## src/rtl/logic_rf_pkg.sv

```systemverilog
// Shared constants for the logic register-file unit: op encodings and counter width.
package logic_rf_pkg;

    localparam int unsigned OP_W  = 2;
    localparam int unsigned OPS_W = 16;

    localparam logic [OP_W-1:0] OP_NAND = 2'b00;
    localparam logic [OP_W-1:0] OP_AND  = 2'b01;
    localparam logic [OP_W-1:0] OP_OR   = 2'b10;
    localparam logic [OP_W-1:0] OP_XOR  = 2'b11;

endpackage

```

## src/rtl/logic_op_unit.sv

```systemverilog
// Combinational n-bit four-function bitwise unit (NAND/AND/OR/XOR).
module logic_op_unit
    import logic_rf_pkg::*;
#(
    parameter int unsigned n = 4
) (
    input  logic [OP_W-1:0] op_i,
    input  logic [n-1:0]    a_i,
    input  logic [n-1:0]    b_i,
    output logic [n-1:0]    res_c_o
);

    always_comb begin
        res_c_o = '0;
        unique case (op_i)
            OP_NAND: res_c_o = ~(a_i & b_i);
            OP_AND:  res_c_o = a_i & b_i;
            OP_OR:   res_c_o = a_i | b_i;
            OP_XOR:  res_c_o = a_i ^ b_i;
            default: res_c_o = '0;
        endcase
    end

endmodule

```

## src/rtl/logic_rf_unit.sv

```systemverilog
// Register file with a single EX stage: operand read with EX forwarding, bitwise op,
// writeback one edge after accept, external load port and a completed-op counter.
module logic_rf_unit
    import logic_rf_pkg::*;
#(
    parameter int unsigned n     = 4,
    parameter int unsigned DEPTH = 8,
    parameter int unsigned AW    = 3
) (
    input  logic             clk,
    input  logic             rst_n,
    input  logic             req_valid,
    output logic             req_ready,
    input  logic [OP_W-1:0]  req_op,
    input  logic [AW-1:0]    req_rd,
    input  logic [AW-1:0]    req_rs1,
    input  logic [AW-1:0]    req_rs2,
    input  logic             ext_we,
    input  logic [AW-1:0]    ext_addr,
    input  logic [n-1:0]     ext_data,
    input  logic [AW-1:0]    dbg_addr,
    output logic [n-1:0]     dbg_data,
    output logic             res_valid,
    output logic [AW-1:0]    res_rd,
    output logic [n-1:0]     res_data,
    output logic [OPS_W-1:0] ops_done
);

    logic [n-1:0] rf_q [DEPTH];

    logic            ex_valid_q, ex_valid_d;
    logic [OP_W-1:0] ex_op_q, ex_op_d;
    logic [AW-1:0]   ex_rd_q, ex_rd_d;
    logic [n-1:0]    ex_a_q, ex_a_d;
    logic [n-1:0]    ex_b_q, ex_b_d;
    logic [n-1:0]    ex_res_c;

    logic             res_valid_q, res_valid_d;
    logic [AW-1:0]    res_rd_q, res_rd_d;
    logic [n-1:0]     res_data_q, res_data_d;
    logic [OPS_W-1:0] ops_q, ops_d;

    logic rs1_ok, rs2_ok, ext_ok, wb_ok, dbg_ok;
    logic [n-1:0] rd_a, rd_b;
    logic fwd_a, fwd_b, accept;

    // Address range guards only exist when the file does not fill the address space.
    generate
        if (DEPTH < (2 ** AW)) begin : g_partial
            assign rs1_ok = 32'(req_rs1)  < DEPTH;
            assign rs2_ok = 32'(req_rs2)  < DEPTH;
            assign ext_ok = 32'(ext_addr) < DEPTH;
            assign wb_ok  = 32'(ex_rd_q)  < DEPTH;
            assign dbg_ok = 32'(dbg_addr) < DEPTH;
        end else begin : g_full
            assign rs1_ok = 1'b1;
            assign rs2_ok = 1'b1;
            assign ext_ok = 1'b1;
            assign wb_ok  = 1'b1;
            assign dbg_ok = 1'b1;
        end
    endgenerate

    assign req_ready = ~ext_we;
    assign accept    = req_valid & req_ready;

    assign rd_a     = rs1_ok ? rf_q[req_rs1]  : '0;
    assign rd_b     = rs2_ok ? rf_q[req_rs2]  : '0;
    assign dbg_data = dbg_ok ? rf_q[dbg_addr] : '0;

    // An out-of-range destination is never written, so it must not be forwarded either.
    assign fwd_a = ex_valid_q & wb_ok & (ex_rd_q == req_rs1);
    assign fwd_b = ex_valid_q & wb_ok & (ex_rd_q == req_rs2);

    logic_op_unit #(.n(n)) u_op (
        .op_i    (ex_op_q),
        .a_i     (ex_a_q),
        .b_i     (ex_b_q),
        .res_c_o (ex_res_c)
    );

    always_comb begin
        ex_valid_d  = accept;
        ex_op_d     = ex_op_q;
        ex_rd_d     = ex_rd_q;
        ex_a_d      = ex_a_q;
        ex_b_d      = ex_b_q;
        res_valid_d = ex_valid_q;
        res_rd_d    = res_rd_q;
        res_data_d  = res_data_q;
        ops_d       = ops_q;
        if (accept) begin
            ex_op_d = req_op;
            ex_rd_d = req_rd;
            ex_a_d  = fwd_a ? ex_res_c : rd_a;
            ex_b_d  = fwd_b ? ex_res_c : rd_b;
        end
        if (ex_valid_q) begin
            res_rd_d   = ex_rd_q;
            res_data_d = ex_res_c;
            ops_d      = ops_q + OPS_W'(1);
        end
    end

    always_ff @(posedge clk or negedge rst_n) begin
        if (!rst_n) begin
            ex_valid_q  <= 1'b0;
            ex_op_q     <= '0;
            ex_rd_q     <= '0;
            ex_a_q      <= '0;
            ex_b_q      <= '0;
            res_valid_q <= 1'b0;
            res_rd_q    <= '0;
            res_data_q  <= '0;
            ops_q       <= '0;
        end else begin
            ex_valid_q  <= ex_valid_d;
            ex_op_q     <= ex_op_d;
            ex_rd_q     <= ex_rd_d;
            ex_a_q      <= ex_a_d;
            ex_b_q      <= ex_b_d;
            res_valid_q <= res_valid_d;
            res_rd_q    <= res_rd_d;
            res_data_q  <= res_data_d;
            ops_q       <= ops_d;
        end
    end

    // The writeback assignment comes last so it wins over an external load to the same entry.
    always_ff @(posedge clk or negedge rst_n) begin
        if (!rst_n) begin
            for (int i = 0; i < int'(DEPTH); i++) begin
                rf_q[i] <= '0;
            end
        end else begin
            if (ext_we && ext_ok) begin
                rf_q[ext_addr] <= ext_data;
            end
            if (ex_valid_q && wb_ok) begin
                rf_q[ex_rd_q] <= ex_res_c;
            end
        end
    end

    assign res_valid = res_valid_q;
    assign res_rd    = res_rd_q;
    assign res_data  = res_data_q;
    assign ops_done  = ops_q;

endmodule

```

## config.mk

```make
export PLATFORM = asap7
export DESIGN_NAME = logic_rf_unit
export DESIGN_NICKNAME = d
export VERILOG_FILES = /design/src/rtl/logic_rf_pkg.sv /design/src/rtl/logic_op_unit.sv /design/src/rtl/logic_rf_unit.sv
export SDC_FILE = /design/constraint.sdc
export NUM_CORES = 1
export LEC_CHECK = 0
export BUFFER_PORTS_ARGS = -buffer_cell BUFx2_ASAP7_75t_R
export CORE_MARGIN = 1.5
export CORE_UTILIZATION = 60
export CORNER = TC
export DETAILED_ROUTE_END_ITERATION = 7
export PLACE_DENSITY = 0.83
export SYNTH_ARGS = -nofsm -noshare
export SYNTH_HDL_FRONTEND = slang
export SYNTH_SLANG_ARGS = --single-unit
```

## constraint.sdc

```tcl
# times in ps, capacitances in fF
create_clock -name clk -period 790 [get_ports clk]
set_input_delay 118.5 -clock clk [delete_from_list [all_inputs] [get_ports clk]]
set_output_delay 118.5 -clock clk [all_outputs]
set_load 2 [all_outputs]
```

==> metrics.md, run 1 <==
| Metric | Value |
|---|---|
| Worst path arrival time | `approximately 330 ps` |
| DRC errors left | `0` |
| Status | `completed` |
| Hold Crit Class | `flip-flop to flip-flop` |
| Most common library cell in the layout ignoring fill and taps | `NAND2x1` |
| Vias post-DR | `5508` |
| Required @ worst endpoint | `672 ps` |
| Worst R2R Setup Slack | `455 ps` |
| Number of setup violations in the final report | `0` |
| Period minus WS final | `448 ps` |
| Vias in the first global route | `4984` |
| Htree depth | `3` |
| Synth Area per Inst | `0.131 sq um` |
| Root Driver | `BUFx4` |
| Register area share after synthesis | `between 30% and 40%` |
| Worst r2r dst | `ops_done[15]` |
| Reg2Reg Launch Point | `ex_valid_q` |
| Sequential share of power | `42.0%` |
| Router iterations before antenna repair | `4` |
| Postcts setup bufs | `0` |
| GP Congestion | `0.589` |
| Initial Util | `62.2%` |
| Worst hold start | `res_rd[1]` |
| #FFs+latches synth | `70` |
| Crit. End Element | `output port` |
| Worst Tran Pin Value | `~240 ps` |
| Power Internal | `232 uW` |
| Post-cts repair resize count | `0` |
| RSZ-0062 raised after global routing | `false` |
| Latest clock arrival within the worst-skew pair | `64 ps` |
| Clock slew at reported path FFs | `25 ps` |
| Setup CP Type | `input pin to output port` |
| WHS Endpoint | `res_rd[1]` |
| Chip Height | `13.9 microns` |
| Ys Warns | `1` |
| Slack of the critical path | `342 ps` |
| Die X | `13.9 microns` |
| Placed insts | `708` |
| HPWL after DPL | `~1200 microns` |
| Max Clk Rate | `2230 MHz` |
| First-pass GRT wire length | `2560 microns` |
| Share of cells above drive strength 1 | `33.5%` |
| Clk sinks | `70` |
| Pin count of the biggest net entering global routing | `between 70 and 80` |
| CP Max Fanout | `13` |
| Maximum vdd drop | `2.42 mV` |
| FILL cells | `approximately 600` |
| Pwr dens | `4870 nW/um^2` |
| CTS tree | `done` |
| Final core occ | `69.3%` |
| Max Slew Vio Count | `0` |
| Yosys cell types | `30` |
| Avg Vias per Cell | `7.62` |
| Cts bufs inserted | `9` |
| Input/output buffers | `53` |
| Antenna Nets Post-Route | `0` |
| Total Routing Usage GR | `roughly a tenth` |
| Ant. Diodes | `0` |
| Die Footprint | `about 190 sq um` |
| Comb pwr share | `between 40% and 50%` |
| Sum Neg Setup Slack | `0 ps` |
| Min-Delay Path Depth | `1` |
| Worst Skew | `5.09 ps` |
| Leakage | `about 52 nW` |
| Final Hold Vio Count | `0` |
| Worst rel slew slack | `24.7%` |
| Routed len/inst | `2.29 microns` |
| Site row count | `39` |
| Dpl ws | `345 ps` |
| Worst Setup Start Kind | `input pin` |
| Most frequent cells in the layout | `NAND2x1, DFFASRHQNx1, TIEHIx1` |
| Clock Tree Buf Depth | `2` |
| Max_cap viols | `0` |
| Clock share of power | `17.4%` |
| Sw Ratio | `39.8%` |
| Non-Filler Instances | `723` |
| Drt first-iter violations | `186` |
| Layout area overhead | `11.5%` |
| Fin crit share | `56.8%` |
| Post-synthesis cell count | `542` |
| CORE AREA | `114 sq um` |
| Register-to-Register Path Depth | `6` |
| Netlist Area Pre-Place | `71.0 sq um` |
| Top Ports | `54` |
| Switching power | `154 uW` |
| Grt ovf | `0` |
| Final nets | `666` |
| Hold buffers post-CTS | `0` |
| DRT Wirelength | `1660 microns` |
-- sequential cells by signal, indices dropped and copies added (netlist names) --
register	flops
res_rd	3
ex_valid_q	1
ex_rd_q	3
ex_a_q	4
ex_op_q	2
rf_q	32
ex_b_q	4
ops_done	16
res_valid	1
res_data	4
-- through the flow --
step / hold WS [ps] / total power [mW] / area [sq um]
2_1_floorplan: 56.1 / 0.285 / 74.1
3_3_place_gp: 58.5 / 0.316 / 77.7
3_5_place_dp: 60.2 / 0.319 / 77.7
4_1_cts: 59.5 / 0.384 / 79.2
5_1_grt: 60.9 / 0.397 / 79.2
6_report: 59.7 / 0.386 / 79.2
-- routing by layer --
metal	global-route usage [%]	wire (microns)	part of all wire [%]	vias up
M1	-	-	-	2005
M2	22.8	554	33	2969
M3	21.4	828	50	479
M4	3.13	222	13	55
M5	2.82	50	3.0	0
M6	0	0	0	0
M7	0	0	0	-
-- how the worst max path moves through the flow --
| stage | start | to | slack [ps] |
|---|---|---|---|
| floorplan | dbg_addr[1] | dbg_data[0] | 403 |
| global placement | dbg_addr[0] | dbg_data[1] | 350 |
| detailed placement | dbg_addr[0] | dbg_data[3] | 345 |
| CTS | dbg_addr[0] | dbg_data[2] | 345 |
| global route | dbg_addr[0] | dbg_data[3] | 336 |
| finish | dbg_addr[0] | dbg_data[3] | 342 |
-- area by class of cell --
| class | instances | area (sq um) | area share, % |
|---|---|---|---|
| multi-input cells | 370 | 38.9 | 49.1 |
| tie cells | 70 | 3.06 | 3.87 |
| clock inverters | 5 | 0.423 | 0.534 |
| flip-flops and latches | 70 | 26.5 | 33.5 |
| well taps | 78 | 2.27 | 2.87 |
| clock buffers | 10 | 1.09 | 1.38 |
| repair buffers | 55 | 4.04 | 5.10 |
| inverters | 65 | 2.87 | 3.63 |
-- cell families (layout without fill, tap and decap cells) --
group	count (synthesis)	count (layout)	synth area share (%)
AND/OR/NAND/NOR	179	179	22.7
other	1	70	0.0616
AO/OA/AOI/OAI	173	173	27.9
XOR/XNOR	18	18	4.08
buffers and inverters	101	135	7.84
flip-flops	70	70	37.3
-- synth_stat cells --
library cell | count | area share, %
NOR3x1 | 1 | 0.23
AND4x1 | 7 | 1.0
NAND2x1 | 78 | 9.6
AOI21x1 | 30 | 4.9
AO21x1 | 25 | 3.1
TIEHIx1 | 1 | 0.062
BUFx2 | 35 | 3.6
OR2x2 | 14 | 1.7
OR3x1 | 18 | 2.2
AOI211x1 | 4 | 0.99
XOR2x2 | 2 | 0.45
NOR2x1 | 8 | 0.99
INVx1 | 63 | 3.9
XNOR2x1 | 1 | 0.25
AOI221x1 | 3 | 0.86
AND2x2 | 21 | 2.6
AO221x1 | 4 | 0.82
INVx2 | 2 | 0.16
DFFASRHQNx1 | 70 | 37
OAI21x1 | 7 | 1.1
BUFx6f | 1 | 0.21
OA211x2 | 66 | 11
AND5x1 | 1 | 0.16
OR4x1 | 14 | 2.0
AOI22x1 | 3 | 0.62
XNOR2x2 | 15 | 3.4
OA21x2 | 26 | 3.7
OR5x1 | 3 | 0.49
AO22x1 | 5 | 0.92
AND3x1 | 14 | 1.7
-- critical path: stages --
cell and delay [ps]:
BUFx2 31, INVx1 53, NAND2x1 14, OA211x2 40, OR3x1 30, OA21x2 18
BUFx2 21
-- power groups by stage --
stage,combinational [mW],clock [mW],sequential [mW]
3_3_place_gp,0.153,0,0.163
2_1_floorplan,0.132,0,0.153
4_1_cts,0.156,0.0672,0.161
6_report,0.157,0.0671,0.162
5_1_grt,0.163,0.0707,0.163
3_5_place_dp,0.155,0,0.164
No activity file was read; power rests on OpenSTA's default activity.
==> inputs of run 2 (changes only) <==
Settings changed: CORE_UTILIZATION 60 to 54, PLACE_DENSITY 0.83 to 0.79.
Clock period 790 ps to 388 ps, I/O delays scaled along.
==> run 2 against run 1 <==
Compared with the run above:
- cell count grew 1.2%
- clock skew shrank 0.58 ps
- cell area grew 0.57%
- via count is essentially flat
- total power grew 100%
- core utilization shrank 7.9 points
- clock power grew 100%
- setup slack lost 290 ps
- routed wire length shrank 0.66%
- highest routed layer unchanged
==> metrics.md, run 2 (synthesis gave the netlist of run 1 again) <==
| Metric | Value |
|---|---|
| DRT Wirelength | `1650 microns` |
| Setup CP Type | `flip-flop to output port` |
| Vias in the first global route | `4984` |
| Worst Skew | `4.51 ps` |
| GP Congestion | `0.566` |
| Register-to-Register Path Depth | `6` |
| Initial Util | `roughly 55%` |
| Antenna Nets Post-Route | `0` |
| Cts bufs inserted | `9` |
| Sw Ratio | `40.5%` |
| Pwr dens | `~9900 nW/um^2` |
| Power Internal | `about 470 uW` |
| FILL cells | `702` |
| Non-Filler Instances | `732` |
| Final nets | `668` |
| Worst R2R Setup Slack | `84 ps` |
| Max Clk Rate | `~3000 MHz` |
| Chip Height | `14.5 microns` |
| Die X | `14.5 microns` |
| Register Area | `roughly 27 sq um` |
| Die Footprint | `209 sq um` |
| Drt first-iter violations | `between 100 and 150` |
| Clk sinks | `70` |
| Max_cap viols | `0` |
| RSZ-0062 raised after global routing | `false` |
| Routed len/inst | `roughly 2.2 microns` |
| Top Ports | `54` |
| Crit. End Element | `output port` |
| Most common library cell in the layout ignoring fill and taps | `NAND2x1` |
| Total Routing Usage GR | `9.48%` |
| Grt ovf | `0` |
| Hold buffers post-CTS | `0` |
| Biggest register | `rf_q` |
| CP Max Fanout | `4` |
| DRT M2 WL | `579 microns` |
| Postcts setup bufs | `0` |
| CTS tree | `done` |
| Reg2Reg Launch Point | `ex_valid_q` |
| Vias post-DR | `5511` |
| Crit. Startpoint | `rf_q[14]` |
| DR WL M4 | `170 microns` |
| Htree depth | `3` |
| Worst path arrival time | `273 ps` |
| Ant. Diodes | `0` |
| Final Power | `between 700 and 800 uW` |
| DRC errors left | `0` |
| First-pass GRT wire length | `around 2500 microns` |
| Max Slew Vio Count | `0` |
| Share of cells above drive strength 1 | `33.8%` |
| Sequential share of power | `a little over two fifths` |
| Critical Path End | `dbg_data[2]` |
| Clock share of power | `17.3%` |
| Most frequent cells in the layout | `NAND2x1, DFFASRHQNx1, TIEHIx1` |
| Pin count of the biggest net entering global routing | `71` |
| Clock slew at reported path FFs | `26 ps` |
| Site row count | `42` |
| Worst Setup Start Kind | `flip-flop` |
| Clock Tree Buf Depth | `2` |
| Layout area overhead | `12.1%` |
| Avg Vias per Cell | `7.53` |
| Final Hold Vio Count | `0` |
| Placed insts | `716` |
| Root Driver | `BUFx4` |
| Required @ worst endpoint | `around 330 ps` |
| Final Instance Area | `roughly 80 sq um` |
| Latest clock arrival within the worst-skew pair | `around 64 ps` |
| M3 routed wirelength | `841 microns` |
| Input/output buffers | `53` |
| Comb pwr share | `40.9%` |
| Leakage | `52.2 nW` |
| Fin crit share | `85.5%` |
| Post-cts repair resize count | `0` |
| DP Area | `78.1 sq um` |
| HPWL after DPL | `1250 microns` |
| Period minus WS final | `332 ps` |
| Switching power | `319 uW` |
| Number of setup violations in the final report | `0` |
| Worst r2r dst | `ex_a_q[3]` |
| Router iterations before antenna repair | `3` |
| Sum Neg Setup Slack | `0 ps` |
| Worst rel slew slack | `43.3%` |
| Maximum vdd drop | `3.42 mV` |
| Multi-input logic area | `38.9 sq um` |
| CORE AREA | `approximately 130 sq um` |
| Status | `completed` |
| Worst Tran Pin Value | `between 150 and 200 ps` |
| Hold Crit Class | `input pin to asynchronous set/reset pin` |
| Max FFs per register | `32` |
[run 2: critical path, stage by stage (launching register included)]
cell and delay (ps):
DFFASRHQNx1 86, NAND2x1 15, OA211x2 40, OR3x1 29, OA21x2 17, BUFx2 21
[run 2: cell type report]
cell class | instances | area share [%]
Tap cell | 84 | 3.08
Sequential cell | 70 | 33.3
Timing Repair Buffer | 57 | 5.36
Tie cell | 70 | 3.84
Multi-Input combinational cell | 370 | 48.8
Clock buffer | 10 | 1.24
Clock inverter | 6 | 0.714
Inverter | 65 | 3.61
[run 2: how the worst min path moves through the flow]
stage / startpoint / to / slack, ps / depth (start not counted)
floorplan: rst_n / ex_a_q[0] / 37 / 0
global placement: res_rd[1] / res_rd[1] / 59 / 1
detailed placement: res_rd[1] / res_rd[1] / 61 / 1
CTS: rst_n / ex_a_q[1] / 18 / 2
global route: rst_n / ex_op_q[0] / 8 / 2
finish: rst_n / ex_a_q[1] / 5 / 2
[run 2: power groups by stage]
stage	clock network, mW	logic [mW]	registers, mW
2_1_floorplan	0	0.268	0.312
5_1_grt	0.145	0.337	0.332
3_3_place_gp	0	0.315	0.332
3_5_place_dp	0	0.320	0.333
4_1_cts	0.139	0.321	0.327
6_report	0.137	0.323	0.330
[run 2: metrics by stage]
step           hold WS [ps]  utilization [%]  setup WS [ps]
2_1_floorplan          37.0                -           91.5
3_3_place_gp           58.5             60.2           70.0
3_5_place_dp           60.5             60.2           64.2
4_1_cts                18.0             61.4           56.4
5_1_grt                8.12             61.4           51.9
6_report               4.86             61.4           56.4
[run 2: routing by layer]
layer  share of wire [%]  GRT usage (%)  up-vias
M2                    35           21.6     3024
M5                   3.2           2.77        0
M1                     -              -     2010
M4                    10           1.86       51
M7                     0              0        -
M6                     0              0        0
M3                    51           19.8      426
==> inputs of run 3 (changes only) <==
--- a/config.mk
+++ b/config.mk
@@ -11,2 +11,3 @@
 export CORNER = TC
+export CTS_CLUSTER_DIAMETER = 5
 export DETAILED_ROUTE_END_ITERATION = 7
==> constraint.sdc (replaced) <==
# times in ps, capacitances in fF
create_clock -name clk -period 388 [get_ports clk]
set_input_delay 0 -clock clk [delete_from_list [all_inputs] [get_ports clk]]
set_output_delay 0 -clock clk [all_outputs]
set_load 2 [all_outputs]
==> run 3 against run 2 <==
Compared with the run above:
- fmax grew 10%
- global-route usage increased by 0.23 points
- critical path type is now flip-flop to flip-flop
- sequential power about the same
- largest cell class unchanged
==> metrics.md, run 3 (synthesis gave the netlist of run 1 again) <==
| Metric | Value |
|---|---|
| Register Area | `26.5 sq um` |
| HPWL after DPL | `between 1000 and 1500 microns` |
| Router iterations before antenna repair | `4` |
| Drt first-iter violations | `158` |
| Biggest register | `rf_q` |
| Clk sinks | `70` |
| FILL cells | `~710` |
| DRT Wirelength | `1690 microns` |
| Cell Chain, Critical Path | `BUFx3 -> INVx1 -> NAND2x1 -> NOR3x1 -> OR5x1 -> OA211x2` |
| Placed insts | `714` |
| Clock slew at reported path FFs | `~24 ps` |
| Reg2Reg Launch Point | `ex_valid_q` |
| CP peak stage delay | `62 ps` |
| Clock Tree Buf Depth | `2` |
| Worst path arrival time | `360 ps` |
| Worst rel slew slack | `a little under half` |
| Final Power | `790 uW` |
| Hold Crit Class | `input pin to asynchronous set/reset pin` |
| Postcts setup bufs | `0` |
| Site row count | `42` |
| Register-to-Register Path Depth | `6` |
| Antenna Nets Post-Route | `0` |
| Worst Skew | `~5.3 ps` |
| RSZ-0062 raised after global routing | `false` |
| Root Driver | `BUFx4` |
| Final Hold Vio Count | `0` |
| CORE AREA | `between 100 and 150 sq um` |
| Sum Neg Setup Slack | `0 ps` |
| Period minus WS final | `around 300 ps` |
| Worst Tran Pin Value | `between 150 and 200 ps` |
| Top Ports | `54` |
| Die X | `~14 microns` |
| Routed len/inst | `between 2 and 2.5 microns` |
| First-pass GRT wire length | `2620 microns` |
| Cts bufs inserted | `9` |
| Grt ovf | `0` |
| Input/output buffers | `53` |
| Stages on the worst setup path | `6` |
| Status | `completed` |
| Required @ worst endpoint | `447 ps` |
| Max_cap viols | `0` |
| Layout area overhead | `14.7%` |
| Number of setup violations in the final report | `0` |
| Non-Filler Instances | `758` |
| Worst path top cell family by delay | `simple AND/OR/NAND/NOR gates` |
| Share of cells above drive strength 1 | `36.4%` |
| Pwr dens | `9700 nW/um^2` |
| Slowest-stage cell, CP | `DFFASRHQNx1` |
| Latest clock arrival within the worst-skew pair | `about 65 ps` |
| CTS tree | `done` |
| Fin crit share | `77.5%` |
| Worst R2R Setup Slack | `~87 ps` |
| Leakage | `54.1 nW` |
| Avg Vias per Cell | `between 7 and 8` |
| Vias post-DR | `approximately 5700` |
| Vias in the first global route | `4970` |
| Final core occ | `between 60% and 70%` |
| Post-cts repair resize count | `0` |
| Worst r2r dst | `ex_a_q[3]` |
| Die Footprint | `209 sq um` |
| Final nets | `694` |
| Ant. Diodes | `0` |
| Buf+Inv Stages, Crit Path | `2` |
| Max Slew Vio Count | `0` |
| DRC errors left | `0` |
| GP Congestion | `0.551` |
| Most frequent cells in the layout | `BUFx2, NAND2x1, DFFASRHQNx1, TIEHIx1, OA211x2` |
| Setup CP Type | `flip-flop to flip-flop` |
| Maximum vdd drop | `around 3.2 mV` |
| CP Max Fanout | `26` |
| Max FFs per register | `32` |
| Initial Util | `a little over half` |
| Max Clk Rate | `3330 MHz` |
| Pin count of the biggest net entering global routing | `37` |
| Worst Setup Start Kind | `flip-flop` |
| Htree depth | `3` |
| Crit. End Element | `flip-flop` |
| Chip Height | `14.5 microns` |
| Multi-input logic area | `38.9 sq um` |
| Most common library cell in the layout ignoring fill and taps | `BUFx2` |
| Total Routing Usage GR | `9.72%` |
[run 3: how the worst max path moves through the flow]
stage                     startpoint           end  slack [ps]
after floorplan           ex_valid_q  ops_done[15]          91
after global placement    ex_rd_q[1]     ex_b_q[1]         101
after detailed placement  ex_rd_q[0]     ex_b_q[1]          98
after CTS                 ex_valid_q     ex_a_q[3]          95
after global routing      ex_valid_q     ex_a_q[3]          80
final                     ex_valid_q     ex_a_q[3]          87
[run 3: worst register-to-register path, delay by kind of cell, from the launching register on]
family	cells	stage delay, ps
flip-flops	1	62
AND/OR/NAND/NOR	3	108
AO/OA/AOI/OAI	1	36
buffers and inverters	2	90
[run 3: area by class of cell]
| class | count | share of cell area [%] |
|---|---|---|
| clock buffers | 10 | 1.22 |
| flip-flops and latches | 70 | 32.6 |
| multi-input cells | 370 | 47.7 |
| well taps | 84 | 3.00 |
| clock inverters | 6 | 0.698 |
| tie cells | 70 | 3.76 |
| inverters | 65 | 3.52 |
| repair buffers | 83 | 7.53 |
[run 3: per-stage QoR]
step                area (sq um)  setup slack [ps]  hold WS (ps)
floorplan                   74.1              91.5         -21.2
global placement            77.9               101          32.3
detailed placement          77.9              97.6          32.8
CTS                         81.5              94.6          2.86
global route                81.5              79.8          1.32
finish                      81.5              87.3          2.32
[run 3: power by group]
part / total, mW / switching [mW] / leakage (nW) / internal (mW)
Sequential: 0.328 / 0.0711 / 12.1 / 0.257
Combinational: 0.325 / 0.161 / 40.2 / 0.164
Clock: 0.137 / 0.0848 / 1.83 / 0.0526
[run 3: what timing repair did]
item                                    in CTS  in global routing
hold buffers                                28                  0
endpoints found under the setup margin       0                  0
hold endpoints to repair                    67                  0
[run 3: routing by layer]
metal,routed length (microns),up-vias,global-route usage [%],share of wire [%]
M6,0,0,0,0
M3,856,444,19.9,51
M1,-,2062,-,-
M4,197,49,2.01,12
M5,59,0,2.73,3.5
M2,581,3099,22.6,34
M7,0,-,0,0
